===== src/rtl/fetch_queue.sv =====
// Instruction fetch front-end: reads two 16-bit RAM words per instruction,
// assembles them and queues the result for decode behind a valid/ready handshake.
module fetch_queue #(
    parameter int ADDR_W     = 10,
    parameter int FIFO_DEPTH = 4
) (
    input  logic              clka,
    input  logic              rst,
    input  logic              redirect,
    input  logic [ADDR_W-1:0] redirect_pc,
    output logic              enb,
    output logic [ADDR_W-1:0] addrb,
    input  logic [15:0]       dob,
    output logic              inst_valid,
    input  logic              inst_ready,
    output logic [7:0]        inst_op,
    output logic [7:0]        inst_reg_num,
    output logic [15:0]       inst_address_num,
    output logic [ADDR_W-1:0] inst_pc
);

    localparam int PTR_W = (FIFO_DEPTH > 1) ? $clog2(FIFO_DEPTH) : 1;
    localparam int CNT_W = PTR_W + 1;
    localparam logic [CNT_W-1:0] FULL_CNT  = CNT_W'(FIFO_DEPTH);
    localparam logic [CNT_W-1:0] ISSUE_MAX = CNT_W'(FIFO_DEPTH - 2);

    typedef enum logic [1:0] {S_IDLE, S_W0, S_W1, S_W2} state_t;

    state_t            state, state_next;
    logic [ADDR_W-1:0] pc;
    logic [15:0]       hold;
    logic [PTR_W-1:0]  rd_ptr, wr_ptr;
    logic [CNT_W-1:0]  count;
    logic              push, pop;

    logic [7:0]        op_mem   [FIFO_DEPTH];
    logic [7:0]        reg_mem  [FIFO_DEPTH];
    logic [15:0]       addr_mem [FIFO_DEPTH];
    logic [ADDR_W-1:0] pc_mem   [FIFO_DEPTH];

    // Space checks use the registered count only, so a same-cycle pop never
    // enables an issue; reaching S_W2 therefore always guarantees a free slot.
    always_comb begin
        state_next = state;
        enb        = 1'b0;
        addrb      = '0;
        push       = 1'b0;
        case (state)
            S_IDLE: state_next = S_W0;
            S_W0: begin
                if (count < FULL_CNT) begin
                    enb        = 1'b1;
                    addrb      = pc;
                    state_next = S_W1;
                end
            end
            S_W1: begin
                enb        = 1'b1;
                addrb      = pc + ADDR_W'(1);
                state_next = S_W2;
            end
            S_W2: begin
                push = 1'b1;
                if (count <= ISSUE_MAX) begin
                    enb        = 1'b1;
                    addrb      = pc + ADDR_W'(2);
                    state_next = S_W1;
                end else begin
                    state_next = S_W0;
                end
            end
            default: state_next = S_IDLE;
        endcase
    end

    assign pop              = inst_valid && inst_ready;
    assign inst_valid       = (count != '0);
    assign inst_op          = op_mem[rd_ptr];
    assign inst_reg_num     = reg_mem[rd_ptr];
    assign inst_address_num = addr_mem[rd_ptr];
    assign inst_pc          = pc_mem[rd_ptr];

    // Redirect restarts in S_W0, which also discards the word still arriving on dob.
    always_ff @(posedge clka or posedge rst) begin
        if (rst) begin
            state <= S_IDLE;
            pc    <= '0;
            hold  <= '0;
        end else if (redirect) begin
            state <= S_W0;
            pc    <= redirect_pc;
        end else begin
            state <= state_next;
            if (state == S_W1) hold <= dob;
            if (push) pc <= pc + ADDR_W'(2);
        end
    end

    always_ff @(posedge clka or posedge rst) begin
        if (rst) begin
            rd_ptr <= '0;
            wr_ptr <= '0;
            count  <= '0;
            for (int i = 0; i < FIFO_DEPTH; i++) begin
                op_mem[i]   <= '0;
                reg_mem[i]  <= '0;
                addr_mem[i] <= '0;
                pc_mem[i]   <= '0;
            end
        end else if (redirect) begin
            rd_ptr <= '0;
            wr_ptr <= '0;
            count  <= '0;
        end else begin
            if (push) begin
                op_mem[wr_ptr]   <= hold[15:8];
                reg_mem[wr_ptr]  <= hold[7:0];
                addr_mem[wr_ptr] <= dob;
                pc_mem[wr_ptr]   <= pc;
                wr_ptr           <= wr_ptr + PTR_W'(1);
            end
            if (pop) rd_ptr <= rd_ptr + PTR_W'(1);
            case ({push, pop})
                2'b10:   count <= count + CNT_W'(1);
                2'b01:   count <= count - CNT_W'(1);
                default: count <= count;
            endcase
        end
    end

endmodule


===== config.mk =====
export PLATFORM = ihp-sg13g2
export DESIGN_NAME = fetch_queue
export DESIGN_NICKNAME = d
export VERILOG_FILES = /design/src/rtl/fetch_queue.sv
export SDC_FILE = /design/constraint.sdc
export NUM_CORES = 1
export LEC_CHECK = 0
export ABC_AREA = 1
export BUFFER_PORTS_ARGS = -buffer_cell sg13g2_buf_2
export CAP_MARGIN = 20
export CORE_UTILIZATION = 58
export DETAILED_ROUTE_END_ITERATION = 10
export PLACE_DENSITY = 0.84
export SLEW_MARGIN = 20
export SYNTH_ARGS = -nofsm -noshare
export SYNTH_HDL_FRONTEND = slang
export SYNTH_SLANG_ARGS = --single-unit

===== constraint.sdc =====
create_clock -name clka -period 9 [get_ports clka]
set_input_delay 0.45 -clock clka [delete_from_list [all_inputs] [get_ports clka]]
set_output_delay 0.45 -clock clka [all_outputs]
set_load 0.05 [all_outputs]

Word-level counts from Yosys, hierarchy flattened
Cells that the tools add are included.
{"block": "word_totals", "register_bits": 203, "in_bits": 30, "output_inout_bits": 54, "wordCells": 92}
{"block": "op_classes", "add_sub_neg": 6, "n_lt_le_gt_ge": 5, "eq_ne": 6, "n_mux": 41, "n_bitwise": 3, "reduce_logical": 9}
{"op": "two-way mux 10 bit", "count": 7}
{"op": "bitwise mux 32 bit", "count": 2}
{"op": "bitwise mux 64 bit", "count": 1}
{"op": "two-way mux 16 bit", "count": 3}
{"op": "bitwise mux 40 bit", "count": 1}
{"op": "two-way mux 8 bit", "count": 5}
{"op": "binary-select mux 16 bit (select 2 bit)", "count": 1}
{"op": "binary-select mux 8 bit (select 2 bit)", "count": 2}
{"op": "demux 16 bit (select 2 bit)", "count": 1}
{"op": "case mux 10 bit (3 select lines)", "count": 1}
{"op": "binary-select mux 10 bit (select 2 bit)", "count": 1}
{"op": "demux 10 bit (select 2 bit)", "count": 1}
{"op": "demux 8 bit (select 2 bit)", "count": 1}
{"op": "two-way mux 2 bit", "count": 7}
{"op": "adder 10 x 1 -> 10 bit, second input constant", "count": 1}
{"op": "adder 10 x 2 -> 10 bit, second input constant", "count": 1}
{"op": "case mux 2 bit (4 select lines)", "count": 1}
{"op": "== test 2 bit, second input constant", "count": 3}
{"op": ">= comparator 3 bit, second input constant", "count": 2}
{"op": "inverter 2 -> 3 bit", "count": 2}
{"op": "case mux 3 bit (2 select lines)", "count": 1}
{"op": "nonzero test 3 bit", "count": 2}
{"op": "adder 2 x 1 -> 2 bit, second input constant", "count": 2}
{"op": "== test 2 x 1 -> 1 bit, second input constant", "count": 2}
{"op": "other kinds (14)", "count": 19}

Longest topological paths before layout
Gate-level depths: netlist of run 1.
{"block": "logic_depth", "ltp_word": 6, "mapped_depth": 9, "depth_no_buf": 9}

Worst setup path after synthesis of run 1
Ideal clock, no wire load.
{"block": "synth_path", "path_kind": "flip-flop to output port", "startpoint": "register pc[2]", "endpoint": "output port addrb[8]", "t_arrival_ps": 980, "t_required_ps": 8550, "setup_slack_ps": 7570, "path_stages_with_launch": 7, "path_buffers": 0, "path_cell_list": "dfrbpq_1 -> nand3_1 -> nor3_2 -> nand3_1 -> xnor2_1 -> nand2_1 -> o21ai_1"}
{"block": "synth_between", "elab_chain_len": 3, "word_cells_on_any_way": 4, "classes_between": "add/sub: 2; mux: 2"}
{"element": "start: declaration", "line": "30", "text": "logic [ADDR_W-1:0] pc;"}
{"element": "start signal: assignment", "line": "91", "text": "pc <= redirect_pc;"}
{"element": "start signal: assignment", "line": "95", "text": "if (push) pc <= pc + ADDR_W'(2);"}
{"element": "adder 10 x 2 -> 10 bit", "line": "66", "text": "addrb = pc + ADDR_W'(2);"}
{"element": "two-way mux 10 bit", "line": "64", "text": "if (count <= ISSUE_MAX) begin"}
{"element": "case mux 10 bit (3 select lines) *", "line": "48", "text": "case (state)"}
{"element": "end: declaration", "line": "12", "text": "output logic [ADDR_W-1:0] addrb,"}
Mark *: on every way between the ends. The rest lies on a longest branch, timed or not.

Worst setup path after layout of run 1
{"block": "layout_path", "startpoint": "register rd_ptr[0]", "endpoint": "output port inst_address_num[11]"}
{"block": "layout_between", "elab_chain_len": 4}
{"element": "start: declaration", "line": "32", "text": "logic [PTR_W-1:0] rd_ptr, wr_ptr;"}
{"element": "start signal: assignment", "line": "122", "text": "if (pop) rd_ptr <= rd_ptr + PTR_W'(1);"}
{"element": "inverter 2 -> 3 bit (not written as such)", "line": "80", "text": "assign inst_address_num = addr_mem[rd_ptr];"}
{"element": "binary-select mux 16 bit (select 2 bit)", "line": "80"}
{"element": "two-way mux 16 bit (not written as such) (2 in series)", "line": "80"}
{"element": "end: declaration", "line": "18", "text": "output logic [15:0] inst_address_num,"}
Every way passes these cells. The select of a mux whose other input is x is not followed.

==> impl_metrics.yaml, run 1 <==
setup_path:
  startpoint: "rd_ptr[0]$_DFFE_PP0P_"
  cpLargestDelayFamily: "buffers and inverters"
  path_buf_inv: 6
  crit_path_cell_trace: "inv_1 -> buf_1 -> buf_1 -> buf_1 -> buf_1 -> nand2_1 -> a22oi_1 -> buf_2"
  arrival_ns: 1.67
  r2r_start: "state[1]$_DFFE_PP0P_"
  critical_path_required_ns: 8.55
  worstSetupEndpointType: "output pin"
  path_max_fanout: 8
  path_class: "register to output pin"
  max_stage_delay_ns: 0.24
  crit_top_cell: "buf_1"
  slowest_stage: "dfrbpq_1"
  cp-start-kind: "register"
global_routing:
  grt_max_degree: 9
  grt_first_pass_wirelength_um: 51340
  track_usage_pct: 10.01
  grt.metal4_usage_pct: 0.4175
  grtUsagemetal3_pct: 15.78
  grtUsagemetal2_pct: 24.80
  grt-ovfl-total: 0
  grt.busiest_layer: "Metal2"
  grt_pass1_vias: 7991
  antenna_found_initial: 0
floorplanning:
  taps: 0
  die-width_um: 206.3
  fp-row-count: 44
  pin_count: 84
  die_y_um: 206.3
  core_area_um2: 28420
  dieArea_um2: 42550
  initial_utilization_pct: 59.87
placement:
  place_ws_ns: 7.084
  place_inst: 1186
  hpwl_um: 23920
  globalplace.congestion: 0.5037
  portBuffers: 83
power_and_ir_drop:
  combPwrFrac_pct: 26.2
  cellPowerDensity_nw_per_um2: 173.7
  clkPwrFrac_pct: 22.6
  total_power_mw: 3.369
  p_sw_share_pct: 29.38
  power.internal_mw: 2.379
  p_leak_nw: 695.3
  p_seq_share_pct: 51.3
  peakVddDrop_mv: 1.781
  p_switching_mw: 0.9898
sta:
  timing.slew.headroom_pct: 88.60
  max_freq_ghz: 0.4718
  drv_fanout: 0
  hold_viol_final: 0
  rsz0062_at_grt: "no"
  worst_pin_slew_ns: 0.2858
  min_period_ns: 2.119
  fin_setup_tns_ns: 0
  finClkSkew_ns: 0.007592
  slew_viol_final: 0
  finalSetupViolCount: 0
  setup_slack_ns: 6.881
  fin_crit_sh_pct: 23.55
clocking:
  cts_setup_buffers: 0
  ctsHoldBuffers: 0
  clock_sinks: 203
  clockBufferDepth: 3
  cts_made_buffers: 31
  cts_tree: "built"
  cts_root_buf: "buf_8"
  ctsResizeCount: 0
  clkLatencyLatePin_ns: 0.29
  cts_htree_levels: 2
  clkTransAtPathRegs_ns: 0.03
finish:
  stdcell_count: 1220
  drive_gt1_share_pct: 10.25
  diodes: 0
  fin_nets: 1249
  syn_to_final_growth_pct: 13.97
  utilization_pct: 68.23
drt:
  wl_per_cell_um: 26.05
  vias_per_cell: 6.449
  vias: 7868
  drc: 0
  drt-total-wl_um: 31780
  postRouteAntennaNets: 0
  drt-initial-drc-count: 444
  first_pass_iters: 5
min_path:
  hold_class: "register to register"
  min_from: "pc_mem[14]$_DFFE_PP0P_"
synthesis:
  netlist.area_leader.share_pct: 58.45
  syn_area_um2: 17020
  syn_nets: 1075
  postSynthAreaPerCell_um2: 16.28
  synth_commonest_cells: "320 x nand2_1, 203 x dfrbpq_1, 198 x o21ai_1"
  seq_area_frac_synth_pct: 58.45
  synth-main-ff-cell: "dfrbpq_1"
  synth_cell_types: 25
  yosysWarningCount: 1
  ys_top_cells_by_area: "dfrbpq_1 58%, nand2_1 14%, o21ai_1 11%"
  synthCells: 1045
  synth_most_common_cell: "nand2_1"
  yosys.area.top_type: "dfrbpq_1"
  ys_seq_elements: 203
run_status:
  outcome: "finished, final reports clean"
flow_run:
  maxCapViolCount: 0
-- worst paths after layout --
path                       slack [ns]                  endpoint  cells after the start
hold / removal                   0.29    pc_mem[14]$_DFFE_PP0P_                      2
setup / recovery                 6.88      inst_address_num[11]                      8
setup reg to reg                 7.26    op_mem[17]$_DFFE_PP0P_                      8
hold reg to reg                  0.29    pc_mem[14]$_DFFE_PP0P_                      2
min in group asynchronous        0.45  addr_mem[19]$_DFFE_PP0P_                      2
max in group asynchronous        7.34    op_mem[25]$_DFFE_PP0P_                      7
-- power by group through the flow --
stage                     combinational, mW  sequential, mW  clock, mW
final                                 0.882            1.73      0.760
after global routing                  0.967            1.75      0.792
after CTS                             0.887            1.73      0.762
after detailed placement              0.879            1.73          0
after global placement                0.857            1.73          0
after floorplan                       0.642            1.71          0
-- worst register-to-register path, stage by stage, from the launching register on --
cell and delay, ns:
dfrbpq_1 0.22, nand2_2 0.10, nor2_2 0.15, nand3_1 0.30, buf_1 0.22, buf_1 0.17, buf_1 0.16, buf_1 0.17
o21ai_1 0.11
-- area by class of cell --
type,instances,area [µm²]
Fill cell,1305,9028
Timing Repair Buffer,217,1725
Multi-Input combinational cell,707,5968
Sequential cell,203,9945
Clock buffer,34,1433
Inverter,59,321.1
-- layout by cell type (no fill, tap or decap), drive strengths merged, types with 5 or more instances in the layout --
| master | instances |
|---|---|
| nand2 | 322 |
| nor2 | 15 |
| a22oi | 44 |
| o21ai | 198 |
| xnor2 | 5 |
| nand3 | 17 |
| dfrbpq | 203 |
| inv | 59 |
| nor3 | 8 |
| buf | 251 |
| a21oi | 89 |
-- sequential cells by signal (all words and copies together) (netlist names), 3 cells and up --
register  count
count         3
hold         16
addr_mem     64
reg_mem      32
op_mem       32
pc_mem       40
pc           10
-- per-layer routing --
metal,vias up,wire length (µm),share of wire [%]
Metal1,4001,-,-
Metal4,0,1326,4.2
Metal5,-,0,0
Metal2,3660,16400,52
Metal3,207,14050,44
-- per-stage QoR --
step	area [µm²]	hold slack, ns
2_1_floorplan	17020	0.2676
3_3_place_gp	17960	0.2777
3_5_place_dp	17960	0.2809
4_1_cts	19390	0.2897
5_1_grt	19390	0.2973
6_report	19390	0.2875
-- cells by family (layout without fill, tap and decap cells) --
group,Yosys count,count (layout),share of synthesized area (%)
AO/OA/AOI/OAI,331,331,18.11
XOR/XNOR,6,6,0.5119
buffers and inverters,135,310,6.484
flip-flops,203,203,58.45
multiplexers,1,1,0.1066
AND/OR/NAND/NOR,369,369,16.34
No activity file was read; power rests on OpenSTA's default activity.
==> run 2, diff against run 1 <==
--- a/config.mk
+++ b/config.mk
@@ -5,7 +5,7 @@
 export SDC_FILE = /design/constraint.sdc
 export NUM_CORES = 1
 export LEC_CHECK = 0
-export ABC_AREA = 1
+export ABC_AREA = 0
 export BUFFER_PORTS_ARGS = -buffer_cell sg13g2_buf_2
 export CAP_MARGIN = 20
 export CORE_UTILIZATION = 58
==> constraint.sdc (replaced) <==
create_clock -name clka -period 2 [get_ports clka]
set_input_delay 0.1 -clock clka [delete_from_list [all_inputs] [get_ports clka]]
set_output_delay 0.1 -clock clka [all_outputs]
set_load 0.05 [all_outputs]
==> run 2 against run 1 <==
Compared with the run above: die area increased by 1.9%; final cell count decreased by 34%; cell area increased by 0.11%; non-clock buffer count decreased by 24; clock power increased to 4.5 times the previous value; worst hold slack got worse by 0.27 ns; sequential power increased to 4.1 times the previous value; largest power group unchanged; routed wire length decreased by 6.1%; first-iteration DRC count decreased by 32%; critical path depth decreased by 2; count of clock-buffer cells in the layout unchanged.
==> impl_metrics.yaml, run 2 <==
run_status:
  outcome: "finished, final reports clean"
sta:
  fin_crit_sh_pct: 82.15
  slew_viol_final: 0
  hold_viol_final: 0
  max_freq_ghz: 0.6087
  worst_pin_slew_ns: 0.5071
  rsz0062_at_grt: "no"
  min_period_ns: 1.643
  drv_fanout: 0
  finalSetupViolCount: 0
  setup_slack_ns: 0.3570
  fin_setup_tns_ns: 0
  timing.slew.headroom_pct: 79.78
  finClkSkew_ns: 0.005666
finish:
  layout_commonest_cell: "dfrbpq_1"
  reg_top3: "addr_mem x64, pc_mem x40"
  syn_to_final_growth_pct: 11.54
  stdcell_count: 801
  nFillCells: 1215
  diodes: 0
  mostFrequentLayoutCells: "203 x dfrbpq_1, 185 x mux2_1, 91 x buf_2, 91 x buf_1, 42 x mux4_1"
  fin_nets: 830
  drive_gt1_share_pct: 16.73
  top_register: "addr_mem"
  largest_reg_flops: 64
floorplanning:
  dieArea_um2: 43360
  pin_count: 84
  fp-row-count: 45
  die_y_um: 208.2
  initial_utilization_pct: 59.22
  taps: 0
  die-width_um: 208.2
  core_area_um2: 29390
global_routing:
  grt.metal4_usage_pct: 0.2152
  grt_pass1_vias: 6208
  antenna_found_initial: 0
  grt.busiest_layer: "Metal2"
  grtUsagemetal3_pct: 13.97
  grtUsagemetal2_pct: 23.83
  grt_max_degree: 9
  grt-ovfl-total: 0
  track_usage_pct: 9.245
  grt_first_pass_wirelength_um: 46320
synthesis:
  syn_area_um2: 17410
  seq_area_frac_synth_pct: 57.14
  syn_nets: 663
  postSynthAreaPerCell_um2: 27.50
  ys_top_cells_by_area: "dfrbpq_1 57%, mux2_1 19%, mux4_1 9.2%"
  yosys.area.top_type: "dfrbpq_1"
  synth_most_common_cell: "dfrbpq_1"
  netlist.area_leader.share_pct: 57.14
  ys_seq_elements: 203
  yosysWarningCount: 1
  synth_cell_types: 35
  synth-main-ff-cell: "dfrbpq_1"
  synth_commonest_cells: "203 x dfrbpq_1, 185 x mux2_1, 42 x mux4_1"
  synthCells: 633
drt:
  vias_per_cell: 7.080
  postRouteAntennaNets: 0
  wl_per_cell_um: 37.25
  first_pass_iters: 6
  metal2_length_um: 16550
  drt-total-wl_um: 29840
  dr_wl_metal4_um: 594
  wl_metal3_um: 12700
  drc: 0
  drt-initial-drc-count: 303
  vias: 5671
clocking:
  clkTransAtPathRegs_ns: 0.03
  cts_root_buf: "buf_8"
  ctsResizeCount: 0
  clkLatencyLatePin_ns: 0.30
  cts_tree: "built"
  clockBufferDepth: 3
  clock_sinks: 203
  cts_made_buffers: 31
  cts_htree_levels: 2
placement:
  place_ws_ns: 0.5622
  portBuffers: 83
  globalplace.congestion: 0.5067
  hpwl_um: 21800
  place_inst: 757
power_and_ir_drop:
  clkPwrFrac_pct: 26.2
  total_power_mw: 13.11
  combPwrFrac_pct: 19.1
  p_switching_mw: 2.909
  p_seq_share_pct: 54.7
  p_leak_nw: 788.0
  peakVddDrop_mv: 6.013
  power.internal_mw: 10.20
  p_sw_share_pct: 22.20
  cellPowerDensity_nw_per_um2: 675.1
setup_path:
  critical_path_required_ns: 1.90
  max_stage_delay_ns: 0.24
  slowest_stage: "dfrbpq_1"
  cp-start-kind: "register"
  path_class: "register to output pin"
  worstSetupEndpointType: "output pin"
  path_buf_inv: 3
  cpLargestDelayFamily: "buffers and inverters"
  crit_top_cell: "buf_1"
  path_max_fanout: 8
  crit_path_cell_trace: "buf_1 -> mux2_1 -> buf_1 -> nand4_1 -> a22oi_1 -> buf_2"
  arrival_ns: 1.54
min_path:
  hold_class: "primary input to register"
flow_run:
  maxCapViolCount: 0
run 2: final cells by class:
class,count,area (µm²),area share (%)
inverter,12,70.76,0.3645
clock buffer,34,1433,7.383
sequential,203,9945,51.22
multi-input combinational,359,6292,32.41
timing repair buffer,193,1673,8.617
run 2: worst paths after layout:
path                                   startpoint                  endpoint  slack, ns  cells after the start
setup / recovery                pc[0]$_DFFE_PP0P_                  addrb[6]       0.36                      6
hold / removal                           redirect      count[0]$_DFFE_PP0P_       0.02                      2
setup reg to reg             state[1]$_DFFE_PP0P_  addr_mem[31]$_DFFE_PP0P_       0.52                      4
hold reg to reg            op_mem[20]$_DFFE_PP0P_    op_mem[20]$_DFFE_PP0P_       0.31                      1
max in group asynchronous                     rst  addr_mem[63]$_DFFE_PP0P_       1.21                      5
min in group asynchronous                     rst   addr_mem[4]$_DFFE_PP0P_       0.04                      2
run 2: repair_timing:
action                    CTS  global route
hold buffers               10             0
hold endpoints to repair   10             0
setup buffers               0             0
run 2: layer usage:
| layer | share of wire (%) | vias to the layer above |
|---|---|---|
| Metal4 | 2.0 | 0 |
| Metal3 | 43 | 94 |
| Metal2 | 55 | 2722 |
| Metal5 | 0 | - |
| Metal1 | - | 2855 |
run 2: worst register-to-register path, delay by kind of cell (launching register included):
kind | cells | stage delay [ns]
muxes | 1 | 0.21
DFF | 1 | 0.26
buffers and inverters | 1 | 0.32
and+or+nand+nor | 2 | 0.57
run 2: cell families after synthesis:
logic type | after synthesis | synth area share, %
AND/OR/NAND/NOR | 92 | 5.004
XOR/XNOR | 15 | 1.251
AO/OA/AOI/OAI | 25 | 1.416
flip-flops | 203 | 57.14
buffers and inverters | 71 | 6.713
multiplexers | 227 | 28.48
run 2: power by group through the flow:
stage / Sequential [mW] / Combinational, mW / Clock (mW)
after floorplan: 7.04 / 1.95 / 0
after global placement: 7.16 / 2.46 / 0
after detailed placement: 7.20 / 2.50 / 0
after CTS: 7.17 / 2.54 / 3.45
after global routing: 7.25 / 2.65 / 3.60
final: 7.17 / 2.50 / 3.43
run 2: metrics by stage:
step / util [%] / area, µm² / hold slack (ns)
floorplan: - / 17410 / 0.1994
global placement: 60.62 / 17820 / 0.2691
detailed placement: 60.62 / 17820 / 0.2729
CTS: 66.05 / 19410 / 0.002140
global route: 66.05 / 19410 / 0.002941
finish: 66.05 / 19410 / 0.01505
==> run 3, diff against run 2 <==
--- a/config.mk
+++ b/config.mk
@@ -5,12 +5,12 @@
 export SDC_FILE = /design/constraint.sdc
 export NUM_CORES = 1
 export LEC_CHECK = 0
-export ABC_AREA = 0
+export ABC_AREA = 1
 export BUFFER_PORTS_ARGS = -buffer_cell sg13g2_buf_2
 export CAP_MARGIN = 20
-export CORE_UTILIZATION = 58
+export CORE_UTILIZATION = 53
 export DETAILED_ROUTE_END_ITERATION = 10
-export PLACE_DENSITY = 0.84
+export PLACE_DENSITY = 0.81
 export SLEW_MARGIN = 20
 export SYNTH_ARGS = -nofsm -noshare
 export SYNTH_HDL_FRONTEND = slang
==> constraint.sdc (replaced) <==
create_clock -name clka -period 1.51 [get_ports clka]
set_input_delay 0.0755 -clock clka [delete_from_list [all_inputs] [get_ports clka]]
set_output_delay 0.0755 -clock clka [all_outputs]
set_load 0.05 [all_outputs]
==> run 3 against run 2 <==
Compared with the run above: non-clock buffer count increased by 66; worst hold slack improved by 0.017 ns; die area increased by 5.8%; combinational power increased by 120%; clock power increased by 33%; first-iteration DRC count increased by 40%; critical path type unchanged; via count increased by 39%; sequential share of layout area decreased by 1.5 points; routed wire length increased by 11%; largest power group unchanged; critical path depth unchanged; total power increased by 55%.
==> impl_metrics.yaml, run 3 (same netlist as run 1, synthesis figures left out) <==
sta:
  slew_viol_final: 0
  rsz0062_at_grt: "yes"
  hold_viol_final: 0
  max_freq_ghz: 0.7050
  worst_pin_slew_ns: 0.2533
  drv_fanout: 0
  setup_slack_ns: 0.09158
  timing.slew.headroom_pct: 89.90
  finClkSkew_ns: 0.009756
  finalSetupViolCount: 0
  fin_crit_sh_pct: 93.94
  whs_ns: 0.03165
  min_period_ns: 1.418
setup_path:
  path_max_fanout: 8
  critical_path_required_ns: 1.43
  regToRegEndpoint: "op_mem[28]$_DFFE_PP0P_"
  worstSetupEndpointType: "output pin"
  r2r_setup_slack_ns: 0.17
  cp-start-kind: "register"
  r2r_cells: 6
  arrival_ns: 1.34
  r2r_start: "state[1]$_DFFE_PP0P_"
  path_class: "register to output pin"
finish:
  largest_reg_flops: 64
  layout_commonest_cell: "nand2_1"
  ff_latch_area_um2: 9954
  multi_input_area_um2: 5971
  mostFrequentLayoutCells: "319 x nand2_1, 198 x o21ai_1, 198 x dfrbpq_1, 125 x buf_1, 107 x buf_2"
  drive_gt1_share_pct: 14.10
  reg_top3: "addr_mem x64, pc_mem x40"
  stdcell_count: 1262
  fin_nets: 1291
  design_area_um2: 20030
  top_register: "addr_mem"
  diodes: 0
  syn_to_final_growth_pct: 17.69
  nFillCells: 1561
global_routing:
  track_usage_pct: 9.555
  antenna_found_initial: 0
  grt_max_degree: 9
  grt_pass1_vias: 7962
  grt-ovfl-total: 0
  grt_first_pass_wirelength_um: 52340
floorplanning:
  fp-row-count: 47
  pin_count: 84
  dieArea_um2: 45870
  taps: 0
  die-width_um: 214.2
  initial_utilization_pct: 53.64
  core_area_um2: 31720
  die_y_um: 214.2
power_and_ir_drop:
  peakVddDrop_mv: 12.64
  total_power_mw: 20.34
  cellPowerDensity_nw_per_um2: 1016
  p_leak_nw: 868.5
drt:
  wl_per_cell_um: 26.14
  vias_per_cell: 6.264
  first_pass_iters: 5
  drt-total-wl_um: 32980
  metal2_length_um: 17550
  postRouteAntennaNets: 0
  drc: 0
  dr_wl_metal4_um: 936
  wl_metal3_um: 14500
  drt-initial-drc-count: 424
  vias: 7905
placement:
  portBuffers: 83
  place_ws_ns: 0.1648
  placed_area_um2: 18230
  hpwl_um: 24570
  globalplace.congestion: 0.5146
  place_inst: 1210
clocking:
  cts_htree_levels: 2
  clock_sinks: 203
  cts_tree: "built"
  clkTransAtPathRegs_ns: 0.03
  cts_root_buf: "buf_8"
  clockBufferDepth: 3
  cts_made_buffers: 31
  clkLatencyLatePin_ns: 0.30
flow_run:
  maxCapViolCount: 0
run_status:
  outcome: "finished, final reports clean"
min_path:
  hold_class: "primary input to asynchronous set/reset pin"
-- run 3: critical path: stages, from the launching register on --
cell and delay [ns]:
dfrbpq_2 0.23, buf_4 0.13, buf_1 0.11, buf_4 0.14, a21oi_1 0.09, a22oi_1 0.18, buf_8 0.14
-- run 3: what timing repair did --
action | in CTS | in global routing
endpoints found under the hold margin | 10 | 0
pin swaps | 1 | 7
setup endpoints to repair | 24 | 43
setup buffers | 0 | 7
hold buffers | 11 | 0
resized for setup | 15 | 27
-- run 3: area by class of cell --
type,instances,area share (%)
clock buffer,34,7.158
inverter,59,1.703
multi-input combinational,707,29.82
sequential,203,49.71
timing repair buffer,259,11.62
-- run 3: how the worst max path moves through the flow --
stage                              endpoint  cells past startpoint  slack (ns)             startpoint
floorplan           addr_mem[0]$_DFFE_PP0P_                      1        0.34                    rst
global placement     op_mem[29]$_DFFE_PP0P_                      6        0.21   state[1]$_DFFE_PP0P_
detailed placement   pc_mem[14]$_DFFE_PP0P_                      6        0.16   state[1]$_DFFE_PP0P_
CTS                     inst_address_num[3]                      6       -0.02  rd_ptr[0]$_DFFE_PP0P_
global route                       addrb[8]                      7       -0.04      pc[1]$_DFFE_PP0P_
finish                  inst_address_num[3]                      6        0.09  rd_ptr[0]$_DFFE_PP0P_
-- run 3: power breakdown --
group | internal [mW] | switching, mW | total [mW]
clock network | 3.01 | 1.53 | 4.55
registers | 9.65 | 0.663 | 10.3
logic | 1.70 | 3.79 | 5.49
total | 14.4 | 5.99 | 20.3
-- run 3: layer usage --
layer | up-vias | part of all wire [%] | global-route usage (%)
Metal1 | 4081 | - | -
Metal2 | 3663 | 53 | 23.90
Metal5 | - | 0 | 0
Metal4 | 0 | 2.8 | 0.2802
Metal3 | 161 | 44 | 14.97
-- run 3: through the flow --
| stage | TNS (ns) | util [%] |
|---|---|---|
| finish | 0 | 63.13 |
| global placement | 0 | 57.46 |
| CTS | -0.04049 | 62.70 |
| floorplan | 0 | - |
| detailed placement | 0 | 57.46 |
| global route | -0.1103 | 63.13 |
